===== src/rtl/roll_animator.sv =====
// roll_animator: two-player dice-roll engine.
// Each player owns an IDLE -> ROLL -> SETTLE FSM that turns a start pulse into a
// decelerating sequence of face updates and then settles on a final face 1..6.
// A single free-running 16-bit Galois LFSR supplies the randomness for both dice.
//
// Ports:
//   clk              system clock
//   rst              asynchronous, active-high reset
//   tick             1 kHz one-clk enable from the prescaler
//   start1/start2    debounced one-clk start pulses
//   dice1/dice2      current face of each die (1..6)
//   rolling1/2       high while that die is animating
//   done1/2          one-clk pulse when that die settles
//
// Build option: define ROLL_LOCK_EN to let only one die animate at a time
// (player 1 wins a same-clk tie from all-idle).
module roll_animator #(
    parameter logic [15:0] LFSR_SEED  = 16'hACE1,
    parameter int unsigned FAST_TICKS = 20,
    parameter int unsigned STEP_TICKS = 10,
    parameter int unsigned SLOW_TICKS = 200
) (
    input  logic       clk,
    input  logic       rst,
    input  logic       tick,
    input  logic       start1,
    input  logic       start2,
    output logic [3:0] dice1,
    output logic [3:0] dice2,
    output logic       rolling1,
    output logic       rolling2,
    output logic       done1,
    output logic       done2
);

    localparam int unsigned LFSR_W = 16;
    localparam int unsigned CNT_W  = 8;
    localparam int unsigned FACE_W = 4;
    localparam int unsigned NPLAY  = 2;

    localparam logic [CNT_W-1:0]  FAST_L = CNT_W'(FAST_TICKS);
    localparam logic [CNT_W-1:0]  STEP_L = CNT_W'(STEP_TICKS);
    localparam logic [CNT_W-1:0]  SLOW_L = CNT_W'(SLOW_TICKS);
    // Right-shift Galois taps for x^16 + x^14 + x^13 + x^11 + 1
    localparam logic [LFSR_W-1:0] TAPS   = 16'hB400;

    typedef enum logic [1:0] {
        IDLE   = 2'd0,
        ROLL   = 2'd1,
        SETTLE = 2'd2
    } state_e;

    logic [LFSR_W-1:0] lfsr_q, lfsr_d;
    state_e            state_q    [NPLAY];
    state_e            state_d    [NPLAY];
    logic [CNT_W-1:0]  interval_q [NPLAY];
    logic [CNT_W-1:0]  interval_d [NPLAY];
    logic [CNT_W-1:0]  cnt_q      [NPLAY];
    logic [CNT_W-1:0]  cnt_d      [NPLAY];
    logic [FACE_W-1:0] face_q     [NPLAY];
    logic [FACE_W-1:0] face_d     [NPLAY];
    logic              rolling_q  [NPLAY];
    logic              rolling_d  [NPLAY];
    logic              done_q     [NPLAY];
    logic              done_d     [NPLAY];

    logic [2:0]        face_lo    [NPLAY];
    logic [2:0]        face_hi    [NPLAY];
    logic              start_ok   [NPLAY];

    // Candidate face: low field if it is 1..6, else high field, else previous face + 1 (6 wraps to 1)
    function automatic logic [FACE_W-1:0] next_face(
        input logic [2:0]        lo,
        input logic [2:0]        hi,
        input logic [FACE_W-1:0] prev
    );
        logic [FACE_W-1:0] f;
        if (lo >= 3'd1 && lo <= 3'd6) begin
            f = FACE_W'(lo);
        end else if (hi >= 3'd1 && hi <= 3'd6) begin
            f = FACE_W'(hi);
        end else if (prev == FACE_W'(6)) begin
            f = FACE_W'(1);
        end else begin
            f = FACE_W'(prev + FACE_W'(1));
        end
        return f;
    endfunction

    // Per-die LFSR field selection
    always_comb begin
        face_lo[0] = lfsr_q[2:0];
        face_hi[0] = lfsr_q[5:3];
        face_lo[1] = lfsr_q[10:8];
        face_hi[1] = lfsr_q[13:11];
    end

    // Start qualification (optionally mutually exclusive between players)
    always_comb begin
`ifdef ROLL_LOCK_EN
        start_ok[0] = start1 && (state_q[0] == IDLE) && (state_q[1] == IDLE);
        start_ok[1] = start2 && (state_q[0] == IDLE) && (state_q[1] == IDLE) && !start1;
`else
        start_ok[0] = start1 && (state_q[0] == IDLE);
        start_ok[1] = start2 && (state_q[1] == IDLE);
`endif
    end

    // Next-state and output logic for the LFSR and both player FSMs
    always_comb begin
        lfsr_d = {1'b0, lfsr_q[LFSR_W-1:1]} ^ (lfsr_q[0] ? TAPS : '0);

        for (int p = 0; p < NPLAY; p++) begin
            state_d[p]    = state_q[p];
            interval_d[p] = interval_q[p];
            cnt_d[p]      = cnt_q[p];
            face_d[p]     = face_q[p];

            case (state_q[p])
                IDLE: begin
                    if (start_ok[p]) begin
                        state_d[p]    = ROLL;
                        interval_d[p] = FAST_L;
                        cnt_d[p]      = '0;
                    end
                end
                ROLL: begin
                    if (tick) begin
                        if (cnt_q[p] == CNT_W'(interval_q[p] - CNT_W'(1))) begin
                            face_d[p] = next_face(face_lo[p], face_hi[p], face_q[p]);
                            cnt_d[p]  = '0;
                            if (interval_q[p] == SLOW_L) begin
                                state_d[p] = SETTLE;
                            end else begin
                                interval_d[p] = CNT_W'(interval_q[p] + STEP_L);
                            end
                        end else begin
                            cnt_d[p] = CNT_W'(cnt_q[p] + CNT_W'(1));
                        end
                    end
                end
                SETTLE: begin
                    state_d[p] = IDLE;
                end
                default: begin
                    state_d[p] = IDLE;
                end
            endcase

            // Flags are registered from the next state so they align with it
            rolling_d[p] = (state_d[p] == ROLL);
            done_d[p]    = (state_d[p] == SETTLE);
        end
    end

    // State registers
    always_ff @(posedge clk or posedge rst) begin
        if (rst) begin
            lfsr_q <= LFSR_SEED;
            for (int p = 0; p < NPLAY; p++) begin
                state_q[p]    <= IDLE;
                interval_q[p] <= FAST_L;
                cnt_q[p]      <= '0;
                face_q[p]     <= FACE_W'(1);
                rolling_q[p]  <= 1'b0;
                done_q[p]     <= 1'b0;
            end
        end else begin
            lfsr_q <= lfsr_d;
            for (int p = 0; p < NPLAY; p++) begin
                state_q[p]    <= state_d[p];
                interval_q[p] <= interval_d[p];
                cnt_q[p]      <= cnt_d[p];
                face_q[p]     <= face_d[p];
                rolling_q[p]  <= rolling_d[p];
                done_q[p]     <= done_d[p];
            end
        end
    end

    assign dice1    = face_q[0];
    assign dice2    = face_q[1];
    assign rolling1 = rolling_q[0];
    assign rolling2 = rolling_q[1];
    assign done1    = done_q[0];
    assign done2    = done_q[1];

endmodule


===== config.mk =====
export PLATFORM = ihp-sg13g2
export DESIGN_NAME = roll_animator
export DESIGN_NICKNAME = d
export VERILOG_FILES = /design/src/rtl/roll_animator.sv
export SDC_FILE = /design/constraint.sdc
export NUM_CORES = 1
export LEC_CHECK = 0
export BUFFER_PORTS_ARGS = -buffer_cell sg13g2_buf_2
export CAP_MARGIN = 5
export CELL_PAD_IN_SITES_DETAIL_PLACEMENT = 0
export CELL_PAD_IN_SITES_GLOBAL_PLACEMENT = 2
export CORE_ASPECT_RATIO = 1.5
export CORE_UTILIZATION = 35
export CTS_BUF_LIST = sg13g2_buf_2
export DETAILED_ROUTE_END_ITERATION = 8
export GPL_ROUTABILITY_DRIVEN = 0
export PLACE_DENSITY = 0.69
export SLEW_MARGIN = 20
export SYNTH_ARGS = -nofsm -noshare
export SYNTH_HDL_FRONTEND = slang
export SYNTH_SLANG_ARGS = --single-unit

===== constraint.sdc =====
create_clock -name clk -period 1.65 [get_ports clk]
set_input_delay 0.165 -clock clk [delete_from_list [all_inputs] [get_ports clk]]
set_output_delay 0.165 -clock clk [all_outputs]
set_load 0.05 [all_outputs]

== Word-level counts from Yosys, hierarchy flattened ==
Cells that the tools add are included.

* Register bits: 64
* Bits in latches: 0
* Memory bits (writable): 0
* ROM bits: 0
* Bits of input ports: 5
* Logic and storage cells: 101
* Memories: 0

* $add $sub $neg: 8
* Multipliers: 0
* Divide/modulo/power cells: 0
* Magnitude comparators: 8
* Equal/unequal tests: 20
* Shifts and indexed selects: 0
* Multiplexer cells: 35
* Bitwise logic cells: 1
* Reduce and logical (&&, ||, !) cells: 16

{| class="wikitable"
|+ Operators by type and width
! operator !! number
|-
| $mux W8 || 14
|-
| $pmux W8 S2 || 4
|-
| $mux W4 || 6
|-
| $add A8 B1 Y8 const B || 2
|-
| $add A8 B4 Y8 const B || 2
|-
| $eq A8 B8 Y1 || 2
|-
| $eq A8 B8 Y1 const B || 2
|-
| $mux W16 || 1
|-
| $mux W2 || 8
|-
| $ne A2 B2 Y1 const B || 8
|-
| $sub A8 B1 Y8 const B || 2
|-
| $xor A15 B16 Y16 || 1
|-
| $ge A3 B1 Y1 const B || 4
|-
| $le A3 B3 Y1 const B || 4
|-
| $reduce_and A3 Y1 || 4
|-
| $reduce_and A5 Y1 || 2
|-
| $add A4 B1 Y4 const B || 2
|-
| $eq A2 B1 Y1 const B || 4
|-
| $eq A4 B3 Y1 const B || 2
|-
| $pmux W2 S2 || 2
|-
| $logic_and A1 B1 Y1 || 6
|-
| $eq A2 B2 Y1 const B || 2
|-
| $logic_not A2 Y1 || 2
|-
| $reduce_bool A2 Y1 || 2
|}

== Depth between registers and ports, before layout ==
Gate-level depths: netlist (run 1).

* Depth after elaboration: 6
* Depth in mapped cells: 9
* Gate-level depth less buffers: 7

== Least setup slack after synthesis (run 1) ==
Ideal clock, no wire load.

* Path kind: register to register
* Start point: register interval_q[9] (netlist bit)
* End point: register face_q (netlist bit dice1[0])
* Data arrival time: 1324 ps
* Data required time: 1521 ps
* Setup slack: 197 ps
* Stages on the path, launching flop included: 9
* Buffers on the path: 1
* Cell sequence: dfrbpq_1 -> or2_1 -> buf_1 -> or3_1 -> a221oi_1 -> and4_2 -> nor2b_2 -> mux2_1 -> o21ai_1

* Longest elaborated chain between the ends: 3

{| class="wikitable"
|+ Ends and longest elaborated chain
! item !! RTL line !! RTL
|-
| from (decl) || 56 || <nowiki>logic [CNT_W-1:0] interval_q [NPLAY];</nowiki>
|-
| from (signal, indexed assignment) || 172 || <nowiki>interval_q[p] <= interval_d[p];</nowiki>
|-
| $sub A8 B1 Y8 || 129 || <nowiki>if (cnt_q[p] == CNT_W'(interval_q[p] - CNT_W'(1))) begin</nowiki>
|-
| $eq A8 B8 Y1 || 129 ||
|-
| $reduce_and A3 Y1 (no source line) || n/a ||
|-
| to (signal, indexed assignment) || 174 || <nowiki>face_q[p] <= face_d[p];</nowiki>
|-
| to (decl) || 60 || <nowiki>logic [FACE_W-1:0] face_q [NPLAY];</nowiki>
|}

No other way between the ends.
A chain may end at the register's enable or synchronous reset.

== Worst setup path after layout (run 1) ==
* Start point: register interval_q[13] (netlist bit)
* End point: register interval_q[10] (netlist bit)

* Longest elaborated chain between the ends: 4
* Elaborated cells between the ends (all ways): 6
* Those cells by class: add/sub: 1; eq/ne: 4; reduce/logical: 1

{| class="wikitable"
|+ Ends and longest elaborated chain
! item !! RTL line
|-
| $sub A8 B1 Y8 || 129
|-
| $eq A8 B8 Y1 || 129
|-
| $ne A2 B2 Y1 (no source line) || n/a
|-
| $reduce_and A5 Y1 (no source line) (*) || n/a
|}

Mark *: on every way between the ends. The rest lies on a longest branch, timed or not.

==> results of run 1 <==
==> through the flow <==
stage	util, %	TNS [ns]
after global placement	38.3	0
final	40.0	0
after detailed placement	38.3	0
after CTS	39.5	0
after global routing	40.0	-0.00195
after floorplan	-	0
==> sequential cells by signal, indices dropped and copies added, names as in the netlist <==
register and flops:
done2 1, done1 1, dice1 4, rolling1 1, dice2 4, rolling2 1
cnt_q 16, interval_q 14, lfsr_q 16
==> routing by layer <==
| metal | up-vias | track usage, % |
|---|---|---|
| Metal1 | 1488 | - |
| Metal2 | 1254 | 15.1 |
| Metal3 | 56 | 8.65 |
| Metal4 | 0 | 0.0806 |
| Metal5 | - | 0 |
==> critical path, stage by stage (launching register included) <==
cell and delay (ns):
dfrbpq_1 0.23, nand3b_1 0.17, buf_1 0.12, nor3_1 0.11, xnor2_1 0.11, and4_2 0.22, nor2b_2 0.20, buf_1 0.12
nand2_1 0.05, o21ai_1 0.08
==> cells by family after synthesis <==
logic type	Yosys count	share of synthesized area (%)
and+or+nand+nor	162	24.3
AOI/OAI and AO/OA	82	13.5
DFF	58	47.5
buffers and inverters	32	3.79
xor gates and xnor gates	31	7.52
muxes	11	3.34
==> worst min-delay path by stage <==
| stage | start | to | slack [ns] | depth (start not counted) |
|---|---|---|---|---|
| finish | lfsr_q[7] | lfsr_q[6] | 0.20 | 0 |
| global route | lfsr_q[7] | lfsr_q[6] | 0.21 | 0 |
| CTS | start1 | rolling1 | 0.03 | 3 |
| detailed placement | lfsr_q[7] | lfsr_q[6] | 0.19 | 0 |
| global placement | lfsr_q[7] | lfsr_q[6] | 0.19 | 0 |
| floorplan | lfsr_q[6] | lfsr_q[5] | 0.18 | 0 |
==> synthesized netlist by cell type, types with 9 or more instances <==
| cell | number |
|---|---|
| xor2_1 | 14 |
| nand3_1 | 16 |
| inv_1 | 22 |
| dfrbpq_1 | 58 |
| nand4_1 | 9 |
| a21o_1 | 12 |
| nor3_1 | 18 |
| nor2_1 | 32 |
| a21oi_1 | 24 |
| mux2_1 | 11 |
| xnor2_1 | 17 |
| nand2_1 | 32 |
| o21ai_1 | 37 |
| nor2b_1 | 13 |
==> layout make-up <==
class	count	area, um2
Fill cell	1073	9860
Sequential cell	58	2840
Clock inverter	6	32.7
Inverter	22	120
Timing Repair Buffer	60	512
Clock buffer	17	154
Multi-Input combinational cell	286	2920
==> repair_timing <==
| item | CTS | global route |
|---|---|---|
| hold buffers | 1 | 2 |
| setup buffers | 0 | 4 |
| resized for setup | 0 | 1 |
| hold endpoints to repair | 1 | 2 |
| setup endpoints to repair | 0 | 15 |
==> power groups by stage <==
stage	Sequential, mW	Clock, mW	Combinational, mW
floorplan	2.28	0	0.452
global placement	2.30	0	0.613
detailed placement	2.30	0	0.621
CTS	2.27	0.567	0.626
global route	2.29	0.637	0.700
finish	2.26	0.541	0.622
==> impl_metrics.prom, run 1 <==
# TYPE chip_impl_metric gauge
chip_impl_info{name="outcome",value="finished, violations left"} 1
chip_impl_info{name="violations",value="max-fanout violations"} 1
chip_impl_metric{name="die_w",unit="um"} 142
chip_impl_metric{name="initial_antenna_violation_count",unit=""} 0
chip_impl_info{name="worst-setup-path-type",value="flop to flop"} 1
chip_impl_metric{name="dieHeight",unit="um"} 195
chip_impl_metric{name="wire_length_on_metal2",unit="um"} 6330
chip_impl_metric{name="postSynthNetCount",unit=""} 381
chip_impl_metric{name="hpwlAfterDp",unit="um"} 8280
chip_impl_metric{name="finalNetCount",unit=""} 450
chip_impl_metric{name="grt_start_max_net_pins",unit=""} 17
chip_impl_metric{name="timing.reg2reg.setup_slack",unit="ns"} 0.09
chip_impl_metric{name="synthToLayoutAreaGrowth",unit="%"} 9.88
chip_impl_metric{name="net-switching-power",unit="mW"} 0.813
chip_impl_metric{name="place_inst",unit=""} 419
chip_impl_metric{name="timing.fmax",unit="MHz"} 642
chip_impl_metric{name="grt_overflow_total",unit=""} 0
chip_impl_metric{name="n_tap_cell",unit=""} 0
chip_impl_metric{name="placed_cell_area",unit="mm2"} 0.00629
chip_impl_metric{name="timing.final.max_slew_violations",unit=""} 0
chip_impl_info{name="tritoncts",value="done"} 1
chip_impl_metric{name="clk_path_buf_depth",unit=""} 2
chip_impl_metric{name="vias",unit=""} 2798
chip_impl_info{name="cts-root-buf",value="buf_2"} 1
chip_impl_metric{name="synth_top_area_share",unit="%"} 47.5
chip_impl_metric{name="p_per_area",unit="mW/mm2"} 521
chip_impl_metric{name="mappedNetlistArea",unit="mm2"} 0.00598
chip_impl_info{name="worstReg2RegStart",value="interval_q[13]"} 1
chip_impl_info{name="most-common-layout-cells",value="58 x dfrbpq_1, 38 x buf_1, 37 x o21ai_1, 35 x buf_2"} 1
chip_impl_metric{name="drv_cap",unit=""} 0
chip_impl_metric{name="drtAntennaViolNets",unit=""} 0
chip_impl_metric{name="metal3_wirelength",unit="um"} 4330
chip_impl_info{name="critical_path.startpoint_type",value="flop"} 1
chip_impl_metric{name="postSynthAreaPerCell",unit="um2"} 15.9
chip_impl_info{name="reg_to_reg_end",value="interval_q[10]"} 1
chip_impl_metric{name="pre_cts_ws",unit="ns"} 0.0435
chip_impl_metric{name="wire_per_inst",unit="um"} 24.4
chip_impl_metric{name="diodes",unit=""} 0
chip_impl_metric{name="io_buffers",unit=""} 16
chip_impl_metric{name="finalWorstSetupSlack",unit="ns"} 0.0933
chip_impl_metric{name="drtIter0Drc",unit=""} 133
chip_impl_metric{name="cts_sinks",unit=""} 58
chip_impl_metric{name="wl",unit="um"} 10900
chip_impl_metric{name="synth_cells",unit=""} 376
chip_impl_info{name="worstSetupStartpoint",value="interval_q[13]"} 1
chip_impl_metric{name="drc_errors",unit=""} 0
chip_impl_metric{name="layout.cell_area.non_filler",unit="mm2"} 0.00658
chip_impl_metric{name="power.internal",unit="mW"} 2.62
chip_impl_metric{name="power.combinational.fraction",unit="%"} 18.2
chip_impl_metric{name="power.share.sequential",unit="%"} 66.1
chip_impl_metric{name="max_slew.worst_pin.slew",unit="ns"} 0.330
chip_impl_metric{name="final-hold-violation-count",unit=""} 0
chip_impl_info{name="synth.largest_area_cell",value="dfrbpq_1"} 1
chip_impl_metric{name="worst_hold_slack",unit="ns"} 0.201
chip_impl_info{name="topRoutingLayerUsed",value="Metal4"} 1
chip_impl_info{name="worst_hold_path_class",value="flop to flop"} 1
chip_impl_metric{name="synthDistinctLibCells",unit=""} 34
chip_impl_metric{name="synth_sequential_area_ratio",unit="%"} 47.5
chip_impl_metric{name="final-setup-viol-count",unit=""} 0
chip_impl_info{name="setup.worst_path.end_class",value="flop"} 1
chip_impl_metric{name="clockPowerShare",unit="%"} 15.8
chip_impl_metric{name="core.rowCount",unit=""} 41
chip_impl_metric{name="max-vdd-ir-drop",unit="mV"} 8.32
chip_impl_metric{name="die_area",unit="mm2"} 0.0277
chip_impl_info{name="capture_point_of_the_critical_path",value="interval_q[10]"} 1
chip_impl_metric{name="grt_usage",unit="%"} 5.81
chip_impl_metric{name="clk_latency_worst_skew_pair",unit="ns"} 0.32
chip_impl_metric{name="yosys_warnings",unit=""} 1
chip_impl_metric{name="final-instance-count-excl-fill",unit=""} 449
chip_impl_metric{name="worstPathMaxFanout",unit=""} 6
chip_impl_metric{name="period_utilisation_layout",unit="%"} 94.3
chip_impl_info{name="layout_commonest_cell",value="dfrbpq_1"} 1
chip_impl_metric{name="leakagePower",unit="nW"} 635
chip_impl_metric{name="first_global_vias",unit=""} 2848
chip_impl_metric{name="post_drt_via_cell_ratio",unit=""} 6.23
chip_impl_info{name="ys_dominant_reg_cell",value="dfrbpq_1"} 1
chip_impl_metric{name="start_util",unit="%"} 36.4
chip_impl_info{name="yosys-top-cells-area",value="dfrbpq_1 47%, o21ai_1 5.6%, xnor2_1 4.1%"} 1
chip_impl_metric{name="slew_headroom",unit="%"} 86.8
chip_impl_metric{name="metal4RoutedLength",unit="um"} 277
chip_impl_metric{name="p_total",unit="mW"} 3.43
chip_impl_metric{name="path_clk_slew",unit="ns"} 0.05
chip_impl_metric{name="worst_clock_skew",unit="ns"} 0.00954
chip_impl_metric{name="deepest_level_of_the_cts_h_tree",unit=""} 4
chip_impl_metric{name="r2r.worst_path.cells",unit=""} 9
chip_impl_metric{name="core_region_area",unit="mm2"} 0.0164
chip_impl_metric{name="detailed_router_iteration_count_before_antenna_repair",unit=""} 4
chip_impl_metric{name="layout_cell_share_with_drive_strength_beyond_1",unit="%"} 9.58
chip_impl_metric{name="drv_fanout",unit=""} 1
chip_impl_metric{name="design.portCount",unit=""} 17
chip_impl_metric{name="postSynthRegisterBits",unit=""} 58
chip_impl_metric{name="global_route_wire_length_before_repair",unit="um"} 18000
chip_impl_metric{name="layout_min_cycle_time",unit="ns"} 1.56
chip_impl_metric{name="worst_ep_arrival_time",unit="ns"} 1.75
chip_impl_metric{name="swShare",unit="%"} 23.7
chip_impl_metric{name="cp.required",unit="ns"} 1.85
chip_impl_metric{name="numCtsBuffers",unit=""} 17
Power figures use the tool's default switching activity.
==> run 2: changes to the inputs <==
clock period = 1.86 ns   (was 1.65 ns; I/O delays follow)
==> run 2 against run 1 <==
The run still ends with max-fanout violations unresolved. Core utilization down 1.2 points. Flip-flop and latch count unchanged. Critical path depth unchanged. Cell count down 4.7%. Non-clock buffer count down 21. Routed wire length down 2.4%. Critical path type unchanged. Largest cell class unchanged.
==> impl_metrics.prom, run 2 (same netlist as run 1, synthesis figures left out) <==
# TYPE chip_impl_metric gauge
chip_impl_info{name="setup.worst_path.end_class",value="flop"} 1
chip_impl_metric{name="initial_antenna_violation_count",unit=""} 0
chip_impl_info{name="tritoncts",value="done"} 1
chip_impl_metric{name="io_buffers",unit=""} 16
chip_impl_metric{name="layout_cell_share_with_drive_strength_beyond_1",unit="%"} 9.35
chip_impl_metric{name="final-setup-viol-count",unit=""} 0
chip_impl_metric{name="drtAntennaViolNets",unit=""} 0
chip_impl_info{name="worst_hold_path_class",value="input pin to flop"} 1
chip_impl_metric{name="core.rowCount",unit=""} 41
chip_impl_metric{name="first_global_vias",unit=""} 2732
chip_impl_metric{name="period_utilisation_layout",unit="%"} 88.3
chip_impl_metric{name="die_w",unit="um"} 142
chip_impl_metric{name="grt_start_max_net_pins",unit=""} 17
chip_impl_info{name="violations",value="max-fanout violations"} 1
chip_impl_metric{name="p_total",unit="mW"} 3.03
chip_impl_info{name="worstReg2RegStart",value="interval_q[10]"} 1
chip_impl_metric{name="grt_overflow_total",unit=""} 0
chip_impl_metric{name="drtIter0Drc",unit=""} 166
chip_impl_metric{name="max-vdd-ir-drop",unit="mV"} 12.4
chip_impl_info{name="unrepaired_setup_endpoints_after_global_routing",value="no"} 1
chip_impl_metric{name="leakagePower",unit="nW"} 647
chip_impl_metric{name="max_slew.worst_pin.slew",unit="ns"} 0.402
chip_impl_info{name="most-common-layout-cells",value="58 x dfrbpq_1, 37 x o21ai_1, 33 x buf_2, 32 x nand2_1, 32 x nor2_1"} 1
chip_impl_metric{name="finalWorstSetupSlack",unit="ns"} 0.218
chip_impl_metric{name="hpwlAfterDp",unit="um"} 8050
chip_impl_metric{name="r2r.worst_path.cells",unit=""} 9
chip_impl_metric{name="deepest_level_of_the_cts_h_tree",unit=""} 4
chip_impl_info{name="outcome",value="finished, violations left"} 1
chip_impl_info{name="worst-setup-path-type",value="flop to flop"} 1
chip_impl_info{name="worstHoldStart",value="start1"} 1
chip_impl_metric{name="drc_errors",unit=""} 0
chip_impl_metric{name="worst_ep_arrival_time",unit="ns"} 1.85
chip_impl_metric{name="cp.required",unit="ns"} 2.06
chip_impl_metric{name="numCtsBuffers",unit=""} 17
chip_impl_metric{name="power.internal",unit="mW"} 2.31
chip_impl_metric{name="power.share.sequential",unit="%"} 66.8
chip_impl_metric{name="grt_usage",unit="%"} 5.65
chip_impl_metric{name="die_area",unit="mm2"} 0.0277
chip_impl_metric{name="finalNetCount",unit=""} 429
chip_impl_metric{name="slew_headroom",unit="%"} 84.0
chip_impl_metric{name="metal3_wirelength",unit="um"} 4340
chip_impl_metric{name="swShare",unit="%"} 23.8
chip_impl_metric{name="wire_per_inst",unit="um"} 24.9
chip_impl_metric{name="vias",unit=""} 2741
chip_impl_metric{name="core_region_area",unit="mm2"} 0.0164
chip_impl_metric{name="wire_length_on_metal2",unit="um"} 6070
chip_impl_info{name="worstSetupStartpoint",value="interval_q[10]"} 1
chip_impl_metric{name="wl",unit="um"} 10700
chip_impl_info{name="layout_commonest_cell",value="dfrbpq_1"} 1
chip_impl_metric{name="post_cts_resize_count",unit=""} 0
chip_impl_metric{name="global_route_wire_length_before_repair",unit="um"} 17400
chip_impl_metric{name="clk_latency_worst_skew_pair",unit="ns"} 0.32
chip_impl_metric{name="n_tap_cell",unit=""} 0
chip_impl_metric{name="diodes",unit=""} 0
chip_impl_metric{name="path_clk_slew",unit="ns"} 0.05
chip_impl_info{name="capture_point_of_the_critical_path",value="interval_q[10]"} 1
chip_impl_metric{name="timing.final.max_slew_violations",unit=""} 0
chip_impl_info{name="reg.largest.list",value="cnt_q (16), lfsr_q (16), interval_q (14)"} 1
chip_impl_metric{name="clk_path_buf_depth",unit=""} 2
chip_impl_metric{name="timing.reg2reg.setup_slack",unit="ns"} 0.22
chip_impl_metric{name="dieHeight",unit="um"} 195
chip_impl_metric{name="worst_clock_skew",unit="ns"} 0.0102
chip_impl_metric{name="clockPowerShare",unit="%"} 15.9
chip_impl_info{name="topRoutingLayerUsed",value="Metal4"} 1
chip_impl_info{name="critical_path.startpoint_type",value="flop"} 1
chip_impl_metric{name="cts_sinks",unit=""} 58
chip_impl_metric{name="power.combinational.fraction",unit="%"} 17.4
chip_impl_metric{name="final-instance-count-excl-fill",unit=""} 428
chip_impl_metric{name="post_cts.repair.setup_buffers",unit=""} 0
chip_impl_metric{name="design.portCount",unit=""} 17
chip_impl_metric{name="p_per_area",unit="mW/mm2"} 474
chip_impl_metric{name="net-switching-power",unit="mW"} 0.721
chip_impl_metric{name="timing.fmax",unit="MHz"} 609
chip_impl_metric{name="metal4RoutedLength",unit="um"} 261
chip_impl_metric{name="post_drt_via_cell_ratio",unit=""} 6.40
chip_impl_metric{name="synthToLayoutAreaGrowth",unit="%"} 6.70
chip_impl_metric{name="utilization",unit="%"} 38.8
chip_impl_metric{name="layout_min_cycle_time",unit="ns"} 1.64
chip_impl_metric{name="detailed_router_iteration_count_before_antenna_repair",unit=""} 4
chip_impl_metric{name="start_util",unit="%"} 36.4
chip_impl_metric{name="pre_cts_ws",unit="ns"} 0.250
chip_impl_metric{name="setup_tns",unit="ns"} 0
chip_impl_info{name="reg_to_reg_end",value="interval_q[10]"} 1
chip_impl_metric{name="drv_fanout",unit=""} 1
chip_impl_metric{name="final-hold-violation-count",unit=""} 0
chip_impl_metric{name="worstPathMaxFanout",unit=""} 8
chip_impl_metric{name="place_inst",unit=""} 404
chip_impl_info{name="cts-root-buf",value="buf_2"} 1
chip_impl_metric{name="drv_cap",unit=""} 0
-- run 2: per-stage QoR --
| stage | cell area, um2 | hold WS [ns] |
|---|---|---|
| 2_1_floorplan | 5980 | 0.184 |
| 3_3_place_gp | 6180 | 0.200 |
| 3_5_place_dp | 6180 | 0.199 |
| 4_1_cts | 6370 | 0.0331 |
| 5_1_grt | 6380 | 0.0450 |
| 6_report | 6380 | 0.0837 |
-- run 2: power groups by stage --
stage / clock network, mW / logic [mW] / registers, mW
global route: 0.557 / 0.586 / 2.05
detailed placement: 0 / 0.525 / 2.05
global placement: 0 / 0.513 / 2.05
CTS: 0.505 / 0.527 / 2.03
floorplan: 0 / 0.401 / 2.03
finish: 0.480 / 0.525 / 2.02
-- run 2: layout make-up --
cell class / instances / area (um2)
Multi-Input combinational cell: 286 / 2920
Clock inverter: 6 / 32.7
Sequential cell: 58 / 2840
Timing Repair Buffer: 39 / 321
Fill cell: 1068 / 10100
Inverter: 22 / 120
Clock buffer: 17 / 154
-- run 2: worst min-delay path by stage --
| stage | slack (ns) | endpoint | depth (start not counted) |
|---|---|---|---|
| detailed placement | 0.20 | lfsr_q[5] | 0 |
| global route | 0.05 | rolling1 | 3 |
| CTS | 0.03 | rolling2 | 3 |
| floorplan | 0.18 | lfsr_q[5] | 0 |
| finish | 0.08 | rolling1 | 3 |
| global placement | 0.20 | lfsr_q[5] | 0 |
-- run 2: routing by layer --
metal	up-vias	global-route usage, %
Metal5	-	0
Metal4	0	0
Metal3	34	8.05
Metal2	1264	15.2
Metal1	1443	-
-- run 2: worst max-delay path, cell delays in order (launching register included) --
cell and delay (ns):
dfrbpq_1 0.27, nand3b_1 0.19, or3_1 0.19, a221oi_1 0.15
and4_2 0.22, buf_1 0.16, buf_1 0.13, a21oi_1 0.07
o21ai_1 0.10, o21ai_1 0.06
-- run 2: what timing repair did --
item,CTS,global route
hold buffers,0,1
hold endpoints to repair,0,1
endpoints found under the setup margin,0,0
==> run 3: changes to the inputs <==
BUFFER_PORTS_ARGS = -buffer_cell sg13g2_buf_4   (was -buffer_cell sg13g2_buf_2)
PLACE_DENSITY = 0.82   (was 0.69)
==> run 3 against run 2 <==
The flow still finishes with violations (max-fanout violations). Global-route usage hardly changed. Total power is 0.60% higher. Setup slack lost 0.049 ns. First-iteration DRC count decreased by 2.4%. Sequential share of layout area fell by 0.66 points. Die area did not move. Clock power increased by 3%. Core utilization rose by 0.58 points. Register-to-register slack worse by 0.05 ns. Non-clock buffer count stayed put.
==> impl_metrics.prom, run 3 (same netlist as run 1, synthesis figures left out) <==
# TYPE chip_impl_metric gauge
chip_impl_info{name="reg_to_reg_end",value="interval_q[14]"} 1
chip_impl_metric{name="io_buffers",unit=""} 16
chip_impl_metric{name="max-vdd-ir-drop",unit="mV"} 3.94
chip_impl_metric{name="max_slew.worst_pin.slew",unit="ns"} 0.358
chip_impl_metric{name="worst_clock_skew",unit="ns"} 0.0222
chip_impl_metric{name="clk_path_buf_depth",unit=""} 2
chip_impl_metric{name="setup_tns",unit="ns"} 0
chip_impl_info{name="capture_point_of_the_critical_path",value="interval_q[14]"} 1
chip_impl_metric{name="grt_usage",unit="%"} 5.63
chip_impl_metric{name="metal4_usage",unit="%"} 0.0806
chip_impl_metric{name="grt_overflow_total",unit=""} 0
chip_impl_info{name="setup.worst_path.end_class",value="flop"} 1
chip_impl_metric{name="finalNetCount",unit=""} 429
chip_impl_info{name="tritoncts",value="done"} 1
chip_impl_metric{name="numCtsBuffers",unit=""} 17
chip_impl_metric{name="synthToLayoutAreaGrowth",unit="%"} 8.31
chip_impl_metric{name="path_clk_slew",unit="ns"} 0.05
chip_impl_metric{name="timing.final.max_slew_violations",unit=""} 0
chip_impl_info{name="unrepaired_setup_endpoints_after_global_routing",value="no"} 1
chip_impl_info{name="reg.largest.list",value="cnt_q (16), lfsr_q (16), interval_q (14)"} 1
chip_impl_metric{name="timing.reg2reg.setup_slack",unit="ns"} 0.17
chip_impl_metric{name="worst_ep_arrival_time",unit="ns"} 1.89
chip_impl_metric{name="final-setup-viol-count",unit=""} 0
chip_impl_info{name="outcome",value="finished, violations left"} 1
chip_impl_metric{name="initial_antenna_violation_count",unit=""} 0
chip_impl_metric{name="p_per_area",unit="mW/mm2"} 470
chip_impl_metric{name="placed_cell_area",unit="mm2"} 0.00625
chip_impl_metric{name="diodes",unit=""} 0
chip_impl_info{name="layout_commonest_cell",value="dfrbpq_1"} 1
chip_impl_metric{name="slew_headroom",unit="%"} 85.7
chip_impl_metric{name="timing.fmax",unit="MHz"} 591
chip_impl_metric{name="worst_hold_slack",unit="ns"} 0.0762
chip_impl_metric{name="utilization",unit="%"} 39.4
chip_impl_metric{name="post_drt_via_cell_ratio",unit=""} 6.43
chip_impl_metric{name="dieHeight",unit="um"} 195
chip_impl_metric{name="die_w",unit="um"} 142
chip_impl_info{name="most-common-layout-cells",value="58 x dfrbpq_1, 37 x o21ai_1, 32 x nand2_1, 32 x nor2_1, 28 x inv_1"} 1
chip_impl_metric{name="leakagePower",unit="nW"} 646
chip_impl_metric{name="drv_fanout",unit=""} 1
chip_impl_metric{name="grt_util_metal2",unit="%"} 15.9
chip_impl_metric{name="wl",unit="um"} 10600
chip_impl_metric{name="hpwlAfterDp",unit="um"} 7830
chip_impl_metric{name="drtIter0Drc",unit=""} 162
chip_impl_info{name="worstReg2RegStart",value="interval_q[10]"} 1
chip_impl_info{name="global_route.peak_usage_layer",value="Metal2"} 1
chip_impl_metric{name="clk_latency_worst_skew_pair",unit="ns"} 0.34
chip_impl_metric{name="n_fill_cell",unit=""} 1055
chip_impl_metric{name="die_area",unit="mm2"} 0.0277
chip_impl_metric{name="grt_start_max_net_pins",unit=""} 17
chip_impl_metric{name="final-hold-violation-count",unit=""} 0
chip_impl_metric{name="design.portCount",unit=""} 17
chip_impl_metric{name="vias",unit=""} 2752
chip_impl_metric{name="r2r.worst_path.cells",unit=""} 8
chip_impl_metric{name="finalWorstSetupSlack",unit="ns"} 0.169
chip_impl_metric{name="post_cts_resize_count",unit=""} 0
chip_impl_metric{name="wire_per_inst",unit="um"} 24.8
chip_impl_metric{name="place_inst",unit=""} 401
chip_impl_metric{name="drc_errors",unit=""} 0
chip_impl_metric{name="deepest_level_of_the_cts_h_tree",unit=""} 4
chip_impl_metric{name="cp.required",unit="ns"} 2.06
chip_impl_metric{name="n_tap_cell",unit=""} 0
chip_impl_metric{name="final-instance-count-excl-fill",unit=""} 428
chip_impl_metric{name="global_route_wire_length_before_repair",unit="um"} 17500
chip_impl_metric{name="layout.cell_area.non_filler",unit="mm2"} 0.00648
chip_impl_info{name="critical_path.startpoint_type",value="flop"} 1
chip_impl_metric{name="grt_use_metal3",unit="%"} 7.42
chip_impl_metric{name="start_util",unit="%"} 36.4
chip_impl_metric{name="period_utilisation_layout",unit="%"} 90.9
chip_impl_metric{name="first_global_vias",unit=""} 2750
chip_impl_metric{name="p_total",unit="mW"} 3.04
chip_impl_info{name="violations",value="max-fanout violations"} 1
chip_impl_metric{name="layout_cell_share_with_drive_strength_beyond_1",unit="%"} 9.35
chip_impl_metric{name="worstPathMaxFanout",unit=""} 8
chip_impl_info{name="worstHoldStart",value="start1"} 1
chip_impl_metric{name="drtAntennaViolNets",unit=""} 0
chip_impl_info{name="worst_hold_path_class",value="input pin to flop"} 1
chip_impl_metric{name="core.rowCount",unit=""} 41
chip_impl_metric{name="core_region_area",unit="mm2"} 0.0164
chip_impl_info{name="worst-setup-path-type",value="flop to flop"} 1
chip_impl_metric{name="cts_sinks",unit=""} 58
chip_impl_metric{name="pre_cts_ws",unit="ns"} 0.164
chip_impl_metric{name="detailed_router_iteration_count_before_antenna_repair",unit=""} 4
chip_impl_metric{name="drv_cap",unit=""} 0
chip_impl_metric{name="layout_min_cycle_time",unit="ns"} 1.69
chip_impl_info{name="cts-root-buf",value="buf_2"} 1
chip_impl_info{name="worstSetupStartpoint",value="interval_q[10]"} 1
==> run 3: how the worst min path moves through the flow <==
stage	end	slack, ns	depth (start not counted)
after floorplan	lfsr_q[5]	0.18	0
final	rolling1	0.08	3
after global placement	lfsr_q[5]	0.19	0
after CTS	rolling2	0.02	3
after global routing	rolling1	0.03	3
after detailed placement	lfsr_q[5]	0.19	0
==> run 3: per-layer routing <==
layer   wire length (um)  vias up
Metal4               382        0
Metal3              3850       61
Metal2              6370     1243
Metal1                 -     1448
Metal5                 0        -
==> run 3: layout make-up <==
cell class                      instances  area, um2  area share [%]
Multi-Input combinational cell        286       2920            45.0
Sequential cell                        58       2840            43.8
Clock inverter                          6       32.7           0.504
Clock buffer                           17        154            2.38
Inverter                               22        120            1.85
Timing Repair Buffer                   39        417            6.44
==> run 3: critical path, cell delays in order, from the launching register on <==
cell and delay (ns):
dfrbpq_1 0.27, nand3b_1 0.18, or3_1 0.18, a221oi_1 0.16, and4_2 0.25, buf_1 0.16, and3_1 0.17, nor2b_1 0.10
mux2_1 0.10
==> run 3: power by group <==
part	total, mW	switching [mW]	internal, mW
clock	0.492	0.305	0.187
combinational	0.532	0.272	0.260
sequential	2.02	0.152	1.87
==> run 3: repair_timing <==
item                                    4_1_cts  5_1_grt
endpoints found under the setup margin        0        3
hold buffers                                  0        2
setup buffers                                 0        2
endpoints found under the hold margin         0        2
